<file path="src/rtl/rfphoenix_dcache_wr_arbiter_if.sv">
// rfphoenix_dcache_wr_arbiter_if
//
// Purpose: bundles every request, grant and write-port signal of the
// data-cache write arbiter, so the arbiter and its environment share one
// connection.
//
// Signal summary:
//   fill_*    line refill beats from the bus interface (fill_gnt, fill_err back)
//   st_*      store-hit updates from the memory stage (st_gnt back)
//   inv_*     line invalidations (inv_gnt back)
//   wr_*      sequenced dcache RAM write port driven by the arbiter
//
// Modports:
//   slave     the arbiter: takes requests, returns grants, drives the RAM port
//   master    the requesters/RAM side: drives requests, observes the rest
interface rfphoenix_dcache_wr_arbiter_if #(
  parameter int ABITS = 32,
  parameter int DBITS = 128
);
  localparam int SBITS = DBITS / 8;

  logic             fill_req;
  logic [ABITS-1:0] fill_adr;
  logic [DBITS-1:0] fill_dat;
  logic             fill_last;
  logic             fill_gnt;
  logic             fill_err;

  logic             st_req;
  logic [ABITS-1:0] st_adr;
  logic [DBITS-1:0] st_dat;
  logic [SBITS-1:0] st_sel;
  logic             st_hit;
  logic             st_cacheable;
  logic             st_gnt;

  logic             inv_req;
  logic [ABITS-1:0] inv_adr;
  logic             inv_gnt;

  logic             wr;
  logic [ABITS-1:0] wr_adr;
  logic [DBITS-1:0] wr_dat;
  logic [SBITS-1:0] wr_sel;
  logic             wr_tag;
  logic             wr_inv;

  modport slave (
    input  fill_req, fill_adr, fill_dat, fill_last,
    output fill_gnt, fill_err,
    input  st_req, st_adr, st_dat, st_sel, st_hit, st_cacheable,
    output st_gnt,
    input  inv_req, inv_adr,
    output inv_gnt,
    output wr, wr_adr, wr_dat, wr_sel, wr_tag, wr_inv
  );

  modport master (
    output fill_req, fill_adr, fill_dat, fill_last,
    input  fill_gnt, fill_err,
    output st_req, st_adr, st_dat, st_sel, st_hit, st_cacheable,
    input  st_gnt,
    output inv_req, inv_adr,
    input  inv_gnt,
    input  wr, wr_adr, wr_dat, wr_sel, wr_tag, wr_inv
  );
endinterface

</file>
<file path="src/rtl/rfphoenix_dcache_wr_arbiter.sv">
// rfphoenix_dcache_wr_arbiter
//
// Purpose: arbitrates the single data-cache write port between line
// refills, store-hit updates and line invalidations. A refill owns its line
// from the first beat until the closing tag/valid write; stores and
// invalidates to other lines may use the cycles in which no fill beat is
// offered. Grants are combinational, the RAM port is registered (latency 1).
//
// Ports:
//   clk   clock, all logic on the rising edge
//   rst   synchronous active-high reset; forces all grants low while high
//   bus   rfphoenix_dcache_wr_arbiter_if.slave (requests, grants, RAM port)
module rfphoenix_dcache_wr_arbiter #(
  parameter int ABITS  = 32,
  parameter int DBITS  = 128,
  parameter int BEATS  = 4,
  parameter int STARVE = 4
) (
  input logic                          clk,
  input logic                          rst,
  rfphoenix_dcache_wr_arbiter_if.slave bus
);

  localparam int SBITS = DBITS / 8;
  localparam int BOFF  = $clog2(SBITS);
  localparam int LOFF  = $clog2(BEATS * SBITS);
  localparam int LBITS = ABITS - LOFF;
  localparam int CBITS = (BEATS > 1) ? $clog2(BEATS) : 1;
  localparam int WBITS = $clog2(STARVE + 1);

  localparam logic [CBITS-1:0] LAST_BEAT = CBITS'(BEATS - 1);
  localparam logic [WBITS-1:0] WAIT_MAX  = WBITS'(STARVE);

  typedef enum logic [1:0] {
    IDLE,
    FILL,
    TAGUPD
  } state_e;

  state_e           state_q, state_d;
  logic [CBITS-1:0] beat_q, beat_d;
  logic [LBITS-1:0] line_q, line_d;
  logic [WBITS-1:0] wait_q, wait_d;

  logic             wr_q, wr_d;
  logic             tag_q, tag_d;
  logic             inv_q, inv_d;
  logic             err_q, err_d;
  logic [ABITS-1:0] adr_q, adr_d;
  logic [DBITS-1:0] dat_q, dat_d;
  logic [SBITS-1:0] sel_q, sel_d;

  logic             st_write;
  logic             st_nowrite;
  logic             st_starved;
  logic             st_other;
  logic             inv_other;
  logic             gnt_fill;
  logic             gnt_st_w;
  logic             gnt_st_nw;
  logic             gnt_inv;
  logic [CBITS-1:0] fill_beat;
  logic             fill_at_end;
  logic [LBITS-1:0] fill_line;

  // Only cacheable hits actually touch the RAM; every other store is just
  // acknowledged so the memory stage can move on.
  assign st_write   = bus.st_req & bus.st_hit & bus.st_cacheable;
  assign st_nowrite = bus.st_req & ~(bus.st_hit & bus.st_cacheable);
  assign st_starved = (wait_q == WAIT_MAX);

  // While a fill owns a line, only requests to other lines may slip in.
  assign st_other  = st_write    & (bus.st_adr[ABITS-1:LOFF]  != line_q);
  assign inv_other = bus.inv_req & (bus.inv_adr[ABITS-1:LOFF] != line_q);

  // The first beat is taken in IDLE, so it always uses beat 0 and the
  // incoming line address; later beats use the latched line and counter.
  assign fill_beat   = (state_q == FILL) ? beat_q : '0;
  assign fill_at_end = (fill_beat == LAST_BEAT);
  assign fill_line   = (state_q == IDLE) ? bus.fill_adr[ABITS-1:LOFF] : line_q;

  // Grant selection. A starved store jumps ahead of inv and a fill start,
  // but never ahead of a beat of a fill already in progress.
  always_comb begin
    gnt_fill = 1'b0;
    gnt_st_w = 1'b0;
    gnt_inv  = 1'b0;
    case (state_q)
      IDLE: begin
        if (st_write && st_starved) gnt_st_w = 1'b1;
        else if (bus.inv_req)       gnt_inv  = 1'b1;
        else if (bus.fill_req)      gnt_fill = 1'b1;
        else if (st_write)          gnt_st_w = 1'b1;
      end
      FILL: begin
        if (bus.fill_req)                gnt_fill = 1'b1;
        else if (st_other && st_starved) gnt_st_w = 1'b1;
        else if (inv_other)              gnt_inv  = 1'b1;
        else if (st_other)               gnt_st_w = 1'b1;
      end
      default: ;
    endcase
    if (rst) begin
      gnt_fill = 1'b0;
      gnt_st_w = 1'b0;
      gnt_inv  = 1'b0;
    end
  end

  assign gnt_st_nw = st_nowrite & (state_q != TAGUPD) & ~rst;

  assign bus.fill_gnt = gnt_fill;
  assign bus.st_gnt   = gnt_st_w | gnt_st_nw;
  assign bus.inv_gnt  = gnt_inv;

  // State and output registers.
  always_ff @(posedge clk) begin
    if (rst) begin
      state_q <= IDLE;
      beat_q  <= '0;
      line_q  <= '0;
      wait_q  <= '0;
      wr_q    <= 1'b0;
      tag_q   <= 1'b0;
      inv_q   <= 1'b0;
      err_q   <= 1'b0;
      adr_q   <= '0;
      dat_q   <= '0;
      sel_q   <= '0;
    end else begin
      state_q <= state_d;
      beat_q  <= beat_d;
      line_q  <= line_d;
      wait_q  <= wait_d;
      wr_q    <= wr_d;
      tag_q   <= tag_d;
      inv_q   <= inv_d;
      err_q   <= err_d;
      adr_q   <= adr_d;
      dat_q   <= dat_d;
      sel_q   <= sel_d;
    end
  end

  // Next state. A beat-count mismatch (early fill_last, or the final beat
  // without fill_last) still writes the beat but drops back to IDLE
  // without the tag write, leaving the line invalid.
  always_comb begin
    state_d = state_q;
    beat_d  = beat_q;
    line_d  = line_q;
    case (state_q)
      IDLE, FILL: begin
        if (gnt_fill) begin
          line_d = fill_line;
          if (bus.fill_last && fill_at_end) begin
            state_d = TAGUPD;
            beat_d  = '0;
          end else if (bus.fill_last || fill_at_end) begin
            state_d = IDLE;
            beat_d  = '0;
          end else begin
            state_d = FILL;
            beat_d  = fill_beat + CBITS'(1);
          end
        end
      end
      TAGUPD:  state_d = IDLE;
      default: state_d = IDLE;
    endcase

    if (st_write && !gnt_st_w)
      wait_d = st_starved ? wait_q : wait_q + WBITS'(1);
    else
      wait_d = '0;
  end

  // RAM port for the next cycle. Address/data/select hold their last value
  // when nothing is issued so the RAM bus does not toggle needlessly.
  always_comb begin
    wr_d  = 1'b0;
    tag_d = 1'b0;
    inv_d = 1'b0;
    err_d = 1'b0;
    adr_d = adr_q;
    dat_d = dat_q;
    sel_d = sel_q;
    if (gnt_fill) begin
      wr_d  = 1'b1;
      adr_d = {fill_line, {LOFF{1'b0}}} | (ABITS'(fill_beat) << BOFF);
      dat_d = bus.fill_dat;
      sel_d = '1;
      err_d = bus.fill_last ^ fill_at_end;
    end else if (gnt_st_w) begin
      wr_d  = 1'b1;
      adr_d = bus.st_adr;
      dat_d = bus.st_dat;
      sel_d = bus.st_sel;
    end else if (gnt_inv) begin
      inv_d = 1'b1;
      adr_d = bus.inv_adr;
    end else if (state_q == TAGUPD) begin
      tag_d = 1'b1;
      adr_d = {line_q, {LOFF{1'b0}}};
    end
  end

  assign bus.wr       = wr_q;
  assign bus.wr_tag   = tag_q;
  assign bus.wr_inv   = inv_q;
  assign bus.fill_err = err_q;
  assign bus.wr_adr   = adr_q;
  assign bus.wr_dat   = dat_q;
  assign bus.wr_sel   = sel_q;

endmodule

</file>
<file path="src/flat_wrapper.sv">
// flat-port wrapper written by rule: the top's interface ports become plain ports
module rfphoenix_dcache_wr_arbiter_flat 
#(
  parameter int ABITS  = 32,
  parameter int DBITS  = 128,
  parameter int BEATS  = 4,
  parameter int STARVE = 4
)
  (clk, rst, bus_fill_req, bus_fill_adr, bus_fill_dat, bus_fill_last, bus_fill_gnt, bus_fill_err, bus_st_req, bus_st_adr, bus_st_dat, bus_st_sel, bus_st_hit, bus_st_cacheable, bus_st_gnt, bus_inv_req, bus_inv_adr, bus_inv_gnt, bus_wr, bus_wr_adr, bus_wr_dat, bus_wr_sel, bus_wr_tag, bus_wr_inv);
  rfphoenix_dcache_wr_arbiter_if #(.ABITS(ABITS), .DBITS(DBITS)) bus_i ();
  input logic clk;
  input logic rst;
  input wire logic [$bits(bus_i.fill_req)-1:0] bus_fill_req;
  input wire logic [$bits(bus_i.fill_adr)-1:0] bus_fill_adr;
  input wire logic [$bits(bus_i.fill_dat)-1:0] bus_fill_dat;
  input wire logic [$bits(bus_i.fill_last)-1:0] bus_fill_last;
  output wire logic [$bits(bus_i.fill_gnt)-1:0] bus_fill_gnt;
  output wire logic [$bits(bus_i.fill_err)-1:0] bus_fill_err;
  input wire logic [$bits(bus_i.st_req)-1:0] bus_st_req;
  input wire logic [$bits(bus_i.st_adr)-1:0] bus_st_adr;
  input wire logic [$bits(bus_i.st_dat)-1:0] bus_st_dat;
  input wire logic [$bits(bus_i.st_sel)-1:0] bus_st_sel;
  input wire logic [$bits(bus_i.st_hit)-1:0] bus_st_hit;
  input wire logic [$bits(bus_i.st_cacheable)-1:0] bus_st_cacheable;
  output wire logic [$bits(bus_i.st_gnt)-1:0] bus_st_gnt;
  input wire logic [$bits(bus_i.inv_req)-1:0] bus_inv_req;
  input wire logic [$bits(bus_i.inv_adr)-1:0] bus_inv_adr;
  output wire logic [$bits(bus_i.inv_gnt)-1:0] bus_inv_gnt;
  output wire logic [$bits(bus_i.wr)-1:0] bus_wr;
  output wire logic [$bits(bus_i.wr_adr)-1:0] bus_wr_adr;
  output wire logic [$bits(bus_i.wr_dat)-1:0] bus_wr_dat;
  output wire logic [$bits(bus_i.wr_sel)-1:0] bus_wr_sel;
  output wire logic [$bits(bus_i.wr_tag)-1:0] bus_wr_tag;
  output wire logic [$bits(bus_i.wr_inv)-1:0] bus_wr_inv;
  assign bus_i.fill_req = bus_fill_req;
  assign bus_i.fill_adr = bus_fill_adr;
  assign bus_i.fill_dat = bus_fill_dat;
  assign bus_i.fill_last = bus_fill_last;
  assign bus_fill_gnt = bus_i.fill_gnt;
  assign bus_fill_err = bus_i.fill_err;
  assign bus_i.st_req = bus_st_req;
  assign bus_i.st_adr = bus_st_adr;
  assign bus_i.st_dat = bus_st_dat;
  assign bus_i.st_sel = bus_st_sel;
  assign bus_i.st_hit = bus_st_hit;
  assign bus_i.st_cacheable = bus_st_cacheable;
  assign bus_st_gnt = bus_i.st_gnt;
  assign bus_i.inv_req = bus_inv_req;
  assign bus_i.inv_adr = bus_inv_adr;
  assign bus_inv_gnt = bus_i.inv_gnt;
  assign bus_wr = bus_i.wr;
  assign bus_wr_adr = bus_i.wr_adr;
  assign bus_wr_dat = bus_i.wr_dat;
  assign bus_wr_sel = bus_i.wr_sel;
  assign bus_wr_tag = bus_i.wr_tag;
  assign bus_wr_inv = bus_i.wr_inv;
  rfphoenix_dcache_wr_arbiter #(.ABITS(ABITS), .DBITS(DBITS), .BEATS(BEATS), .STARVE(STARVE)) u_core (.clk(clk), .rst(rst), .bus(bus_i));
endmodule
</file>
<file path="config.mk">
export PLATFORM = asap7
export DESIGN_NAME = rfphoenix_dcache_wr_arbiter_flat
export DESIGN_NICKNAME = d
export VERILOG_FILES = /design/src/rtl/rfphoenix_dcache_wr_arbiter_if.sv /design/src/rtl/rfphoenix_dcache_wr_arbiter.sv /design/src/flat_wrapper.sv
export SDC_FILE = /design/constraint.sdc
export NUM_CORES = 1
export LEC_CHECK = 0
export ABC_AREA = 1
export BUFFER_PORTS_ARGS = -buffer_cell BUFx2_ASAP7_75t_R
export CAP_MARGIN = 20
export CORE_MARGIN = 3
export CORE_UTILIZATION = 55
export CORNER = TC
export DETAILED_ROUTE_END_ITERATION = 6
export HOLD_SLACK_MARGIN = 12.0
export MAX_ROUTING_LAYER = M5
export PLACE_DENSITY = 0.95
export SLEW_MARGIN = 40
export SYNTH_ARGS = -nofsm -noshare
export SYNTH_HDL_FRONTEND = slang
export SYNTH_SLANG_ARGS = --single-unit
</file>
<file path="constraint.sdc">
# times in ps, capacitances in fF
create_clock -name clk -period 560 [get_ports clk]
set_clock_uncertainty 15 [all_clocks]
set_input_delay 84 -clock clk [delete_from_list [all_inputs] [get_ports clk]]
set_output_delay 84 -clock clk [all_outputs]
set_load 2 [all_outputs]
</file>
# Yosys cells after proc, flatten, opt, wreduce, memory -nomap -nowiden
# Cells that the tools add are included.
# W data, S select, Z words.
[op_classes]
mux = 40
eq_ne = 7
n_addsub = 2
n_shift = 0
n_div = 0
n_mul = 0
n_reduce_logical = 16
n_lt_le_gt_ge = 0
bitwise = 16
[op_table]
columns = ["cell", "n"]
rows = [
  ["$mux W128", 2],
  ["$mux W32", 4],
  ["$ne A26 B26 Y1", 2],
  ["$mux W16", 2],
  ["$or A32 B6 Y32", 1],
  ["$mux W26", 1],
  ["$mux W1", 24],
  ["$and A1 B1 Y1", 8],
  ["$mux W2", 4],
  ["$reduce_or A2 Y1", 4],
  ["$pmux W1 S2", 3],
  ["$not A1 Y1", 5],
  ["$eq A2 B2 Y1 const B", 2],
  ["$logic_and A1 B1 Y1", 4],
  ["$reduce_bool A4 Y1", 1],
  ["$reduce_or A4 Y1", 1],
  ["$add A3 B1 Y3 const B", 1],
  ["$eq A3 B3 Y1 const B", 1],
  ["$reduce_or A3 Y1", 1],
  ["$add A2 B1 Y2 const B", 1],
  ["$eq A2 B1 Y1 const B", 1],
  ["$logic_not A2 Y1", 1],
  ["$ne A2 B2 Y1 const B", 1],
  ["$reduce_and A2 Y1", 1],
  ["5 further kinds", 5],
]
[totals]
in_bits = 376
mem_count = 0
elab_cells = 92
rom_bits = 0
ramBits = 0
out_inout_bits = 183
ff_bits = 213
latchBits = 0

# Logic depth before layout (Yosys ltp)
# Gate-level depths: netlist (run 1).
[depth]
word_depth = 13
mapped_depth = 16
ltp_nobuf = 14

# Worst setup path after synthesis (run 1)
# OpenSTA, ideal clock, no wires.
[synth_timing]
kind = "in2out"
startpoint = "in bus_st_adr[30]"
endpoint = "out bus_st_gnt"
t_required_ps = 461.0
stages = 11
arrival_ps = 312.3
path_slack_ps = 148.7
cell_sequence = "XOR2x2 -> INVx1 -> NOR2x1 -> NAND2x1 -> NOR3x1 -> AOI21x1 -> OAI21x1 -> NAND2x1 -> NAND2x2 -> BUFx3 -> OAI21x1"
[synth_via]
elab_chain_len = 9
word_cells_on_any_way = 10
[synth_lines]
columns = ["item", "line_no", "rtl"]
rows = [
  ["from (decl)", "flat_wrapper.sv:20", "input wire logic [$bits(bus_i.st_adr)-1:0] bus_st_adr;"],
  ["$ne A26 B26 Y1 *", "rfphoenix_dcache_wr_arbiter.sv:73", "assign st_other = st_write & (bus.st_adr[ABITS-1:LOFF] != line_q);"],
  ["$and A1 B1 Y1 *", "rfphoenix_dcache_wr_arbiter.sv:73", ""],
  ["$mux W1", "rfphoenix_dcache_wr_arbiter.sv:99", "else if (st_other) gnt_st_w = 1'b1;"],
  ["$mux W1", "rfphoenix_dcache_wr_arbiter.sv:98", "else if (inv_other) gnt_inv = 1'b1;"],
  ["$mux W1 *", "rfphoenix_dcache_wr_arbiter.sv:97", "else if (st_other && st_starved) gnt_st_w = 1'b1;"],
  ["$mux W1 *", "rfphoenix_dcache_wr_arbiter.sv:96", "if (bus.fill_req) gnt_fill = 1'b1;"],
  ["$pmux W1 S2 *", "rfphoenix_dcache_wr_arbiter.sv:88", "case (state_q)"],
  ["$mux W1 *", "rfphoenix_dcache_wr_arbiter.sv:103", "if (rst) begin"],
  ["$or A1 B1 Y1 *", "rfphoenix_dcache_wr_arbiter.sv:113", "assign bus.st_gnt = gnt_st_w | gnt_st_nw;"],
  ["to (decl)", "flat_wrapper.sv:25", "output wire logic [$bits(bus_i.st_gnt)-1:0] bus_st_gnt;"],
]
# Mark *: on every way between the ends. The rest lies on a longest branch, timed or not.

# Worst setup path in the final report (run 1)
[layout_timing]
startpoint = "reg u_core.line_q[8]"
endpoint = "out bus_st_gnt"
[layout_via]
elab_chain_len = 9
word_cells_on_any_way = 12
[layout_lines]
columns = ["item", "line_no", "rtl"]
rows = [
  ["from (decl)", "rfphoenix_dcache_wr_arbiter.sv:42", "logic [LBITS-1:0] line_q, line_d;"],
  ["from (signal assigned)", "rfphoenix_dcache_wr_arbiter.sv:133", "line_q <= line_d;"],
  ["$ne A26 B26 Y1", "rfphoenix_dcache_wr_arbiter.sv:73", ""],
  ["$and A1 B1 Y1", "rfphoenix_dcache_wr_arbiter.sv:73", ""],
  ["$mux W1", "rfphoenix_dcache_wr_arbiter.sv:99", ""],
  ["$mux W1", "rfphoenix_dcache_wr_arbiter.sv:98", ""],
  ["$mux W1 *", "rfphoenix_dcache_wr_arbiter.sv:97", ""],
  ["$mux W1 *", "rfphoenix_dcache_wr_arbiter.sv:96", ""],
  ["$pmux W1 S2 *", "rfphoenix_dcache_wr_arbiter.sv:88", ""],
  ["$mux W1 *", "rfphoenix_dcache_wr_arbiter.sv:103", ""],
  ["$or A1 B1 Y1 *", "rfphoenix_dcache_wr_arbiter.sv:113", ""],
]
# Marks and branches as above.

==> results of run 1 <==
layout make-up:
type                       count  area [sq um]
tap                          136          3.97
clock buffer                  42          6.36
fill                        1129          75.8
timing repair buffer         976          74.6
clock inverter                 2         0.190
sequential                   213          62.1
multi-input combinational   1033           112
inverter                     228          10.1
synthesized netlist by cell type (all sizes together), types with 34 or more instances:
cell type	n	area share, %
OA21	79	4.1
AO21	101	4.5
AND2	131	5.9
XOR2	34	2.8
OAI21	183	11
INV	228	5.1
AOI21	89	5.3
AOI22	102	7.6
BUF	134	5.7
NOR2	106	4.8
XNOR2	43	3.5
AND3	71	3.2
NAND2	82	3.8
DFFHQN	213	32
critical path, delay by kind of cell (launching register included):
| kind | cells | cell delay (ps) |
|---|---|---|
| compound gates | 3 | 56 |
| buf+inv | 1 | 25 |
| flops | 1 | 87 |
| simple gates | 8 | 156 |
power groups by stage:
stage	Clock, uW	Sequential, uW	Combinational, uW
2_1_floorplan	0	520	211
3_3_place_gp	0	524	299
3_5_place_dp	0	525	304
4_1_cts	379	511	349
5_1_grt	401	514	380
6_report	391	514	371
timing repair:
| item | CTS | global route |
|---|---|---|
| hold endpoints to repair | 153 | 11 |
| setup buffers | 0 | 0 |
| hold buffers | 383 | 11 |
| setup endpoints to repair | 0 | 0 |
placed cells by master, fill, tap and decap left out, types with 2 or more instances in the layout:
| master | count |
|---|---|
| BUFx2 | 953 |
| INVx1 | 225 |
| DFFHQNx1 | 213 |
| OAI21x1 | 183 |
| AND2x2 | 131 |
| NOR2x1 | 104 |
| AOI22x1 | 102 |
| AO21x1 | 101 |
| AOI21x1 | 89 |
| OA21x2 | 79 |
| NAND2x1 | 77 |
| AND3x1 | 71 |
| XNOR2x2 | 43 |
| XOR2x2 | 34 |
| BUFx8 | 24 |
| BUFx3 | 12 |
| BUFx6f | 9 |
| BUFx4f | 6 |
| BUFx16f | 6 |
| NAND2x2 | 5 |
| OR3x1 | 4 |
| NAND3x1 | 4 |
| BUFx24 | 4 |
| BUFx4 | 3 |
| NOR2x2 | 2 |
| NOR3x1 | 2 |
| INVx3 | 2 |
registers in the layout (all words and copies together), names as in the netlist:
name	count
u_core.state_q	2
u_core.bus.wr	1
u_core.line_q	26
u_core.bus.wr_inv	1
u_core.wait_q	3
u_core.bus.wr_adr	32
u_core.bus.wr_tag	1
u_core.bus.wr_dat	128
u_core.bus.wr_sel	16
u_core.beat_q	2
u_core.bus.fill_err	1
layer usage:
metal,vias up,track usage (%),wire length [microns]
M7,-,-,0
M6,0,-,0
M5,0,5.87,702
M4,462,10.2,1850
M3,2640,32.1,4090
M2,10300,30.3,2370
M1,6958,-,-
per-stage QoR:
stage	hold WS, ps	instance area (sq um)	total power [uW]	cells
5_1_grt	11.7	269	1300	2630
3_3_place_gp	36.2	231	823	2183
2_1_floorplan	35.2	195	731	1608
3_5_place_dp	36.6	231	829	2185
6_report	16.1	269	1280	2630
4_1_cts	12.0	266	1240	2612
worst paths after layout:
check | from | end | slack, ps
max | u_core.line_q[8] | bus_st_gnt | 30
min | bus_inv_adr[15] | u_core.bus.wr_adr[15] | 16
max reg2reg | u_core.line_q[9] | u_core.bus.wr_adr[3] | 59
min reg2reg | u_core.bus.wr_dat[87] | u_core.bus.wr_dat[87] | 37
logic make-up (layout without fill, tap and decap cells):
kind of cell / after synthesis / in the layout
buffers and inverters: 362 / 1248
flip-flops: 213 / 213
AND/OR/NAND/NOR: 400 / 400
XOR/XNOR: 77 / 77
AO/OA/AOI/OAI: 556 / 556
==> run metrics, run 1 <==
XOR/XNOR share of the synthesized area 6.33%; worst path cell trace AND2x2, NOR2x1, NAND2x1, NOR2x1, NAND2x1, NOR2x1, AOI21x1, OAI21x1, NAND2x1, NAND2x2, OAI21x1, BUFx2; Syn. warnings 1; clock root buffer BUFx4; clock power share 30.7%; Min-Delay Path Class in2reg; Area Growth Syn to Fin 37.9%; worst reg-to-reg path cell count 14; status finished, final reports clean; Final Util 78.0%; Sequential Power Share 40.3%; nets 2855; CTS tree built; Sink Count 213; starting density of the core between 50% and 60%; Core ar. 345 sq um; Compound-Gate Fraction of Synth Area approximately a third; P_int 884 uW; FP Rows 68; top_reg_cell synth DFFHQNx1; mean post-synth cell area 0.121 sq um; setup slack after layout 29.9 ps; vias in the first global route 17869; CP Launch Type register; VDD IR max 2310 uV; max-slew violation count 0; Comb pwr share 29.1%; Final period util a little over nine tenths; Worst-Margin Slew 202 ps; Chip Height 24.8 microns; Static Leak 0.256 uW; Final Hold Fails 0; DRC 0; synth unique cells 26; max incr delay on CP 87 ps; global route overflow 0; Via density 7.74; Num CTS Buffers 27; Worst-path clk slew 16 ps; Worst-Skew Late Latency roughly 100 ps; Setup TNS Final 0 ps; Diodes inserted 0; Switch Pwr approximately 390 uW; CP max FO 8; I/O Buffers approximately 550; Vias 20360; critical path's slowest cell DFFHQNx1; post-synthesis adder-cell area fraction 0%; critical path arrival 431 ps; Die W 24.8 microns; largest net degree at the start of global routing 70; routed wire length between 9 and 10 mm; Max Cap Violations 0; CTS Buffer Depth 3; WS Path Type reg2out; Data required, critical path 461 ps; register bit count reported by yosys 213; Place WS 79.6 ps; post-synthesis sequential area ratio 31.8%; post-DP HPWL 5.65 mm; net count after synthesis 1984; hold path depth 4; DRT Pass-1 Iters 4; GRT Total Usage 20.9%; CTS H-tree lvls 1; share of cells above drive strength 1 roughly 53%; die area about 600 sq um; unrepaired setup endpoints after global routing false; gp weighted congestion approximately 0.67; asr flop ratio synth 0%; post-synthesis simple-gate area fraction between 10% and 20%; Detailed Route Iter0 Violations about 430; Syn Std Cell Area a little under 200 sq um; Syn Inst Count 1608; Resized Gates After CTS 0; antenna-violating nets left 0; combinational family with the most area after synthesis compound AO/OA/AOI/OAI gates; # IOs 559; DR WL/cell 3.43 microns; Sw Ratio 30.7%; Final Critical Period 530 ps; Setup crit end kind primary output; f_max around 1900 MHz; setup violators final 0; first-pass GRT wire length 12.2 mm; Rel. slew slack 36.9%; P per Cell Area ~4700 mW/mm^2
No activity file was read; power rests on OpenSTA's default activity.
==> inputs of run 2 (changes only) <==
ABC_AREA = 0   (was 1)
CORE_MARGIN = 1   (was 3)
CORE_UTILIZATION = 54   (was 55)
CTS_CLUSTER_DIAMETER = 5   (was unset)
==> run metrics, run 2 <==
Syn. warnings 1; largest net degree at the start of global routing 202; share of cells above drive strength 1 a little under three fifths; most frequent cells in the layout 825 x BUFx2, 216 x INVx1, 213 x DFFHQNx1, 135 x AO21x1, 117 x AO32x1; Worst-path clk slew 18 ps; first-pass GRT wire length around 9.6 mm; starting density of the core roughly 55%; Crit path buffers/inverters 1; unrepaired setup endpoints after global routing false; Detailed Route Iter0 Violations around 730; nets 2419; CTS Buffer Depth 3; f_max 1840 MHz; antenna-violating nets left 0; routed wl M3 3.23 mm; VDD IR max 2240 uV; Final period util 97.1%; Num CTS Buffers 31; FP Rows 64; Worst-Skew Late Latency 104 ps; synth unique cells 41; max-slew violation count 0; cell taking the most area after synthesis DFFHQNx1; Die W around 19 microns; Crit path max-delay family simple AND/OR/NAND/NOR gates; net count after synthesis between 1500 and 2000; Final Hold Fails 0; Sink Count 213; mean post-synth cell area between 0.1 and 0.15 sq um; synth cell count leaders 217 x INVx1, 213 x DFFHQNx1, 135 x AO21x1; I/O Buffers 552; Worst-Margin Slew about 190 ps; die area 379 sq um; CTS H-tree lvls 1; Core ar. 300 sq um; WS Path Type reg2out; vias in the first global route 16094; asr flop ratio synth 0%; status finished, final reports clean; Via density 8.40; Multi-input gate area 83.5 sq um; DRC 0; Syn Std Cell Area 165 sq um; fillcell total approximately 990; Final Critical Period 544 ps; post-synthesis sequential area ratio 37.7%; Syn Inst Count 1284; Min-Delay Path Class in2reg; worst path cell trace AO22x1, OR4x1, OR5x1, OR3x1, AO211x2, AND2x2, NAND2x1, BUFx2; routed wire length 6.95 mm; leading cell type in the layout, fill and taps excluded BUFx2; setup violators final 0; Setup crit end kind primary output; Diodes inserted 0; sequential cell area 62.1 sq um; max reg flops 128; clock root buffer BUFx4; P per Cell Area 5660 mW/mm^2; post-DP HPWL 4.07 mm; most numerous cell in the Yosys netlist INVx1; Rel. slew slack 42.1%; wire length on M2 1.65 mm; register bit count reported by yosys around 210; GRT Total Usage 26.1%; Static Leak approximately 0.22 uW; Max Cap Violations 0; max incr delay on CP ~76 ps; DRT Pass-1 Iters 5; CP Launch Type register; Finished Layout Cells 2195; Hold Slack 16.4 ps; critical path's slowest cell DFFHQNx1; Area Growth Syn to Fin 40.9%; Vias about 18000; DR WL/cell around 3.2 microns; global route overflow 0; Synth area leaders DFFHQNx1 38%, AO32x1 8.3%, AO21x1 7.2%; top_reg_cell synth DFFHQNx1; M4 routed WL 1.37 mm; gp weighted congestion 0.734; Placed Instances roughly 1900; Chip Height 19.5 microns; Setup TNS Final 0 ps; CP max FO 6; CTS tree built; critical path arrival 445 ps; # IOs between 500 and 600; Data required, critical path 461 ps; Yosys top cell area share 37.7%
-- run 2: cell count changes in the layout (fill, tap and decap cells not counted), sizes merged, moves of 47 or more --
cell,delta
OAI21,-179
BUF,-125
AO32,+121
AND2,-115
AOI22,-101
AOI21,-87
NOR2,-73
OA211,+60
NAND2,-47
-- run 2: cell type report --
cell class,count,area share [%]
clock inverters,8,0.648
well taps,128,1.61
inverters,218,4.15
flip-flops and latches,213,26.8
repair buffers,844,27.2
clock buffers,49,3.55
multi-input cells,735,36.0
-- run 2: metrics by stage --
stage	area (sq um)	util, %	setup slack, ps	total power [uW]
2_1_floorplan	165	-	116	692
3_3_place_gp	202	67.1	56.8	780
3_5_place_dp	202	67.1	49.7	785
4_1_cts	230	76.5	13.2	1280
5_1_grt	232	77.2	2.31	1330
6_report	232	77.2	16.5	1310
-- run 2: path summary, 6_finish.rpt --
| kind | slack (ps) | from | cells after the start | end |
|---|---|---|---|---|
| setup / recovery | 16 | u_core.line_q[23] | 8 | bus_st_gnt |
| hold / removal | 16 | bus_inv_adr[20] | 3 | u_core.bus.wr_adr[20] |
| setup reg to reg | 20 | u_core.line_q[23] | 10 | u_core.bus.wr_dat[90] |
| hold reg to reg | 48 | u_core.bus.wr_adr[29] | 1 | u_core.bus.wr_adr[29] |
-- run 2: tightest hold or removal path, cell delays in order --
cell	delay, ps
BUFx2	18
AO211x2	24
AO32x1	23
-- run 2: cells by family after synthesis --
family,after synthesis,share of synthesized area (%)
xor gates and xnor gates,45,4.38
buffers and inverters,336,11.6
DFF,213,37.7
and+or+nand+nor,208,11.6
AOI/OAI and AO/OA,482,34.8
-- run 2: power by group --
part           internal (uW)  switching [uW]
Combinational            163             145
Sequential               493            19.2
Clock                    291             201
-- run 2: layer usage --
metal	GRT usage [%]	part of all wire, %	vias to the layer above
M1	-	-	6140
M2	38.5	24	8773
M3	40.4	47	2894
M4	7.95	20	628
M5	11.3	10	0
M6	-	0	0
M7	-	0	-
-- run 2: repair_timing --
item                                    4_1_cts  5_1_grt
endpoints found under the hold margin       157       17
setup buffers                                 2        0
endpoints found under the setup margin        1        1
resized for setup                             0        1
hold buffers                                250       16
pin swaps                                     3        0
